[src/rtl/key_cond_pkg.sv]
// rtl/key_cond_pkg.sv - default timing constants and counter sizing for the key conditioner
package key_cond_pkg;

    localparam int DEF_N_CH          = 4;
    localparam int DEF_DEB_CYCLES    = 1000;
    localparam int DEF_HOLD_CYCLES   = 50000;
    localparam int DEF_REPEAT_CYCLES = 10000;

    // One width shared by every per-channel counter, wide enough for the largest terminal value.
    function automatic int cnt_width(input int deb, input int hold, input int rep);
        int m;
        m = deb;
        if (hold > m) m = hold;
        if (rep > m) m = rep;
        return (m < 1) ? 1 : $clog2(m + 1);
    endfunction

endpackage

[src/rtl/key_cond_ch.sv]
// rtl/key_cond_ch.sv - one key channel: synchroniser, debounce, edge pulses, long-press and auto-repeat
module key_cond_ch
    import key_cond_pkg::*;
#(
    parameter int DEB_CYCLES    = DEF_DEB_CYCLES,
    parameter int HOLD_CYCLES   = DEF_HOLD_CYCLES,
    parameter int REPEAT_CYCLES = DEF_REPEAT_CYCLES
) (
    input  logic clk,
    input  logic rst_n,
    input  logic key_in,
    output logic level,
    output logic rise,
    output logic fall,
    output logic change,
    output logic long_press,
    output logic repeat_p
);

    localparam int             CW        = cnt_width(DEB_CYCLES, HOLD_CYCLES, REPEAT_CYCLES);
    localparam logic [CW-1:0]  DEB_LAST  = CW'(DEB_CYCLES - 1);
    localparam logic [CW-1:0]  HOLD_LAST = CW'(HOLD_CYCLES - 1);
    localparam logic [CW-1:0]  HOLD_TGT  = CW'(HOLD_CYCLES);
    localparam bit             REP_EN    = (REPEAT_CYCLES > 0);
    localparam logic [CW-1:0]  REP_LAST  = REP_EN ? CW'(REPEAT_CYCLES - 1) : '0;

    logic          sync1_q, sync1_d;
    logic          sync2_q, sync2_d;
    logic          level_q, level_d;
    logic [CW-1:0] deb_cnt_q, deb_cnt_d;
    logic [CW-1:0] hold_cnt_q, hold_cnt_d;
    logic [CW-1:0] rep_cnt_q, rep_cnt_d;
    logic          rise_q, rise_d;
    logic          fall_q, fall_d;
    logic          change_q, change_d;
    logic          long_press_q, long_press_d;
    logic          repeat_q, repeat_d;
    logic          held_long;
    logic          still_high;

    always_comb begin
        sync1_d   = key_in;
        sync2_d   = sync1_q;

        level_d   = level_q;
        deb_cnt_d = '0;
        if (sync2_q != level_q) begin
            if (deb_cnt_q == DEB_LAST) level_d = ~level_q;
            else                       deb_cnt_d = deb_cnt_q + 1'b1;
        end

        rise_d   = level_d & ~level_q;
        fall_d   = ~level_d & level_q;
        change_d = rise_d | fall_d;

        // Hold count saturates; the repeat phase counter is the one that wraps.
        hold_cnt_d = '0;
        if (level_q) hold_cnt_d = (hold_cnt_q == '1) ? hold_cnt_q : hold_cnt_q + 1'b1;

        held_long = level_q && (hold_cnt_q >= HOLD_TGT);
        rep_cnt_d = '0;
        if (held_long) rep_cnt_d = (rep_cnt_q == REP_LAST) ? '0 : rep_cnt_q + 1'b1;

        // A fall at this edge suppresses any pulse that would land with it.
        still_high   = level_q & level_d;
        long_press_d = still_high && (hold_cnt_q == HOLD_LAST);
        repeat_d     = still_high && REP_EN && held_long && (rep_cnt_q == REP_LAST);
    end

    always_ff @(posedge clk or negedge rst_n) begin
        if (!rst_n) begin
            sync1_q      <= 1'b0;
            sync2_q      <= 1'b0;
            level_q      <= 1'b0;
            deb_cnt_q    <= '0;
            hold_cnt_q   <= '0;
            rep_cnt_q    <= '0;
            rise_q       <= 1'b0;
            fall_q       <= 1'b0;
            change_q     <= 1'b0;
            long_press_q <= 1'b0;
            repeat_q     <= 1'b0;
        end else begin
            sync1_q      <= sync1_d;
            sync2_q      <= sync2_d;
            level_q      <= level_d;
            deb_cnt_q    <= deb_cnt_d;
            hold_cnt_q   <= hold_cnt_d;
            rep_cnt_q    <= rep_cnt_d;
            rise_q       <= rise_d;
            fall_q       <= fall_d;
            change_q     <= change_d;
            long_press_q <= long_press_d;
            repeat_q     <= repeat_d;
        end
    end

    assign level      = level_q;
    assign rise       = rise_q;
    assign fall       = fall_q;
    assign change     = change_q;
    assign long_press = long_press_q;
    assign repeat_p   = repeat_q;

endmodule

[src/rtl/key_conditioner.sv]
// rtl/key_conditioner.sv - N_CH independent debounced keys with edge, long-press and repeat pulses
module key_conditioner
    import key_cond_pkg::*;
#(
    parameter int N_CH          = DEF_N_CH,
    parameter int DEB_CYCLES    = DEF_DEB_CYCLES,
    parameter int HOLD_CYCLES   = DEF_HOLD_CYCLES,
    parameter int REPEAT_CYCLES = DEF_REPEAT_CYCLES
) (
    input  logic            clk,
    input  logic            rst_n,
    input  logic [N_CH-1:0] key_in,
    output logic [N_CH-1:0] level,
    output logic [N_CH-1:0] rise,
    output logic [N_CH-1:0] fall,
    output logic [N_CH-1:0] change,
    output logic [N_CH-1:0] long_press,
    output logic [N_CH-1:0] repeat_p
);

    for (genvar i = 0; i < N_CH; i++) begin : g_ch
        key_cond_ch #(
            .DEB_CYCLES   (DEB_CYCLES),
            .HOLD_CYCLES  (HOLD_CYCLES),
            .REPEAT_CYCLES(REPEAT_CYCLES)
        ) u_ch (
            .clk       (clk),
            .rst_n     (rst_n),
            .key_in    (key_in[i]),
            .level     (level[i]),
            .rise      (rise[i]),
            .fall      (fall[i]),
            .change    (change[i]),
            .long_press(long_press[i]),
            .repeat_p  (repeat_p[i])
        );
    end

endmodule

[config.mk]
export PLATFORM = ihp-sg13g2
export DESIGN_NAME = key_conditioner
export DESIGN_NICKNAME = d
export VERILOG_FILES = /design/src/rtl/key_cond_pkg.sv /design/src/rtl/key_cond_ch.sv /design/src/rtl/key_conditioner.sv
export SDC_FILE = /design/constraint.sdc
export NUM_CORES = 1
export LEC_CHECK = 0
export BUFFER_PORTS_ARGS = -buffer_cell sg13g2_buf_4
export CAP_MARGIN = 30
export CORE_MARGIN = 20
export CORE_UTILIZATION = 45
export CTS_BUF_LIST = sg13g2_buf_4
export CTS_CLUSTER_DIAMETER = 40
export DETAILED_ROUTE_END_ITERATION = 8
export PLACE_DENSITY_LB_ADDON = 0.08
export SYNTH_ARGS = -nofsm -noshare
export SYNTH_HDL_FRONTEND = slang
export SYNTH_SLANG_ARGS = --single-unit
[constraint.sdc]
create_clock -name clk -period 2 [get_ports clk]
set_input_delay 0.4 -clock clk [delete_from_list [all_inputs] [get_ports clk]]
set_output_delay 0.4 -clock clk [all_outputs]
set_load 0.05 [all_outputs]
==> results.txt <==
* Count of pins over their slew limit: 0
- Share of synthesized cell area in and, or, nand and nor gates: 24.9%
- The run finished with clean final reports.
- Dividing the detail-routed wire length by the instance count gives 22.6 um.
- CTS tree: built
* Detailed-routed wire length on Metal3: 12.2 mm
- Synthesis produced 1,155 cells.
- The tool flagged a number of max-cap violations equal to 0.
- Headroom to the max-slew limit came out at 82.5%.
- Dividing the detail-routed via count by the number of cells gives 6.22.
- Once the clock tree was built, the setup fixing pass inserted 0 buffers.
* Min cycle time layout: 1.36 ns
- After clock tree synthesis, the clock-pin slew on the worst setup and hold paths is 0.04 ns.
* Clk Latency, worst-skew pair: 0.39 ns
- Dividing total power by cell area gives a power density of 407 nW/um2.
- Along the worst path, the maximum fanout reaches 8.
* DR pass1 iterations: 4
- Accumulated negative setup slack: 0 ns
- Die Span Y: 252 um
* Nature of the critical path endpoint: register
- Total Metal4 wirelength after detailed routing: 174 um
- Wire length of the first global-routing pass: 47.1 mm
* Drt initial violations: 257
- For the pin with the worst max-slew slack, the measured transition is 0.438 ns.
- Compound-Gate Fraction of Synth Area: 4.55%
- Weighted congestion at the end of routability-driven global placement: 0.466
* Number of buffers on the longest clock path: 3
- Clock net sink count: 224
- Once the floorplan was initialized, standard cells occupied 45.9% of the core.
- Maximum cell stage delay along the critical path: 0.39 ns
* Detail Route Antenna Nets: 0
* Commonest non-fill, non-tap cell in the layout: dfrbpq_1
* Number of unique standard cell types used by synthesis: 33
- Setup violations remaining at the end of the flow were counted as 0.
- By area, the combinational part of the netlist is dominated by simple AND/OR/NAND/NOR gates.
* Total of fill cells in the finished design: 2,557
* Setup repair after global routing missed its margin: no
* Count of hold-fix buffers inserted at cts: 0
- Site row count: 55
- Before CTS, the worst setup slack after placement is 0.664 ns.
* Count of pins on the block boundary: 30
- Antenna violations before repair: 0
- After detailed routing, the total wire length is 28.0 mm.
- DIE AREA: 63,300 um2
* Total power draw: 8730 uW
- During tapcell insertion the tool placed 0 well taps.
* Highest attainable clock frequency: 733 MHz
- Largest voltage drop on the vdd net: 13.5 mV
- From synthesis to final layout, the design area changed by 6.29%.
* Netlist Area Pre-Place: 20,200 um2
- For this run, the total global-route usage over all layers was measured as 5.99%.
- In the final routing, the length of wire on Metal2 measures 15.6 mm.
- Entering global routing, the biggest net connects 9 pins.
- Synth Register Bits: 224
* Final #Nets: 1,204
* Number of max-fanout violations in the final report: 0
- Number of nets in the synthesized netlist: 1,161
- The floorplan step set the die width to 252 um.
- The root buffer cell chosen for the clock tree is buf_4.
- The routed layout has 7,703 vias.
* Post-synthesis xor/xnor area fraction: 8.86%
* Via count of the first global-routing pass: 7,984
- Period utilisation layout: 68.2%
* Max stage delay cell, worst path: nand4_1
* Arrival time at the worst endpoint: 1.61 ns
* Dominant delay contributor by cell family on the critical path: simple AND/OR/NAND/NOR gates
- Number of levels the H-tree was split into: 3
- Number of hold-slack violations in the final timing report: 0
- Grt ovf: 0
- 0 antenna diodes ended up in the layout.
* Port-buffer cells: 29
- HPWL reported at the end of detailed placement: 19.7 mm
* Final worst setup slack: 0.635 ns
* Final Hold Slack: 0.0972 ns
- Type of the most critical hold path: in -> reg
* Multiplexer share of the synthesized area: 1.71%
* Most frequent cells in the layout: dfrbpq_1, nor2_1, buf_4
- DRC Markers: 0
- Core footprint: 43,900 um2
- List of cells traversed by the critical path: nand4_1 > nor4_1 > nand3_1 > a21oi_1
- After synthesis, the mean cell area works out to 17.5 um2.
- Summed over all cells, the static leakage comes to 1.49 uW.
- Post-CTS resize count: 0
- Kind of critical path: reg -> reg
- Sequential-to-total area share from yosys stat: 54.4%
- STA puts the critical path data required time at 2.24 ns.
- The worst setup path is launched from a register.
- Final worst clock skew: 0.0254 ns
- Cts bufs inserted: 59
- For this run, the number of Yosys warnings is 1.
- Critical path buffer and inverter count: 0
- Fraction of final layout cells sized beyond drive strength 1: 10.7%
==> logic make-up after synthesis <==
kind of cell,Yosys count
AOI/OAI and AO/OA,96
xor gates and xnor gates,123
buffers and inverters,151
DFF,224
muxes,19
and+or+nand+nor,542
==> layout make-up <==
cell class	instances	area, um2	share of cell area (%)
clock buffers	65	943	4.40
clock inverters	37	298	1.39
inverters	38	207	0.965
multi-input cells	780	8060	37.6
flip-flops and latches	224	11000	51.2
repair buffers	95	945	4.41
==> state kept, by name, summed over array words and instances (netlist names) <==
signal and flops:
g_ch.u_ch.change 4, g_ch.u_ch.deb_cnt_q 64, g_ch.u_ch.fall 4, g_ch.u_ch.hold_cnt_q 64
g_ch.u_ch.level 4, g_ch.u_ch.long_press 4, g_ch.u_ch.rep_cnt_q 64, g_ch.u_ch.repeat_p 4
g_ch.u_ch.rise 4, g_ch.u_ch.sync1_q 4, g_ch.u_ch.sync2_q 4
==> layer usage <==
layer / GRT usage, % / part of all wire, %
Metal5: 0 / 0
Metal4: 0 / 0.62
Metal3: 9.66 / 44
Metal2: 14.8 / 56
==> power by group <==
part	switching, uW	internal, uW	total (uW)
clock network	1230	1300	2530
registers	17.2	6060	6080
logic	83.9	36.3	120
==> stage by stage <==
step	utilization (%)	instances	cell area, um2
2_1_floorplan	-	1155	20200
3_3_place_gp	46.0	1137	20200
3_5_place_dp	46.0	1137	20200
4_1_cts	48.8	1239	21400
5_1_grt	48.8	1239	21400
6_report	48.8	1239	21400
==> final timing paths <==
path / startpoint / end / slack (ns) / depth (start not counted)
min: key_in[3] / g_ch[3].u_ch.sync1_q$_DFF_PN0_ / 0.1 / 1
max in group asynchronous: rst_n / g_ch[2].u_ch.change$_DFF_PN0_ / 1.14 / 4
min reg2reg: g_ch[2].u_ch.sync1_q$_DFF_PN0_ / g_ch[2].u_ch.sync2_q$_DFF_PN0_ / 0.20 / 0
min in group asynchronous: rst_n / g_ch[0].u_ch.deb_cnt_q[13]$_DFF_PN0_ / 0.24 / 1
max: g_ch[3].u_ch.rep_cnt_q[0]$_DFF_PN0_ / g_ch[3].u_ch.rep_cnt_q[15]$_DFF_PN0_ / 0.64 / 4
max reg2reg: g_ch[3].u_ch.rep_cnt_q[0]$_DFF_PN0_ / g_ch[3].u_ch.rep_cnt_q[15]$_DFF_PN0_ / 0.64 / 4
==> cell usage after synthesis, drive strengths merged <==
cell | number | area share [%]
nand3 | 49 | 2.2
dfrbpq | 224 | 54
nand2b | 5 | 0.23
nor2 | 157 | 5.7
a21oi | 40 | 1.8
xor2 | 48 | 3.5
mux2 | 19 | 1.7
nor4 | 46 | 2.5
and4 | 21 | 1.5
or3 | 6 | 0.39
o21ai | 45 | 2.0
a21o | 8 | 0.50
nor3 | 58 | 2.6
nand4 | 52 | 2.8
and3 | 18 | 1.1
or4 | 11 | 0.79
and2 | 36 | 1.6
nand2 | 56 | 2.0
or2 | 9 | 0.41
nand3b | 5 | 0.32
a221oi | 3 | 0.22
nor2b | 13 | 0.59
inv | 38 | 1.0
xnor2 | 75 | 5.4
buf | 113 | 4.6
Power figures use the tool's default switching activity.
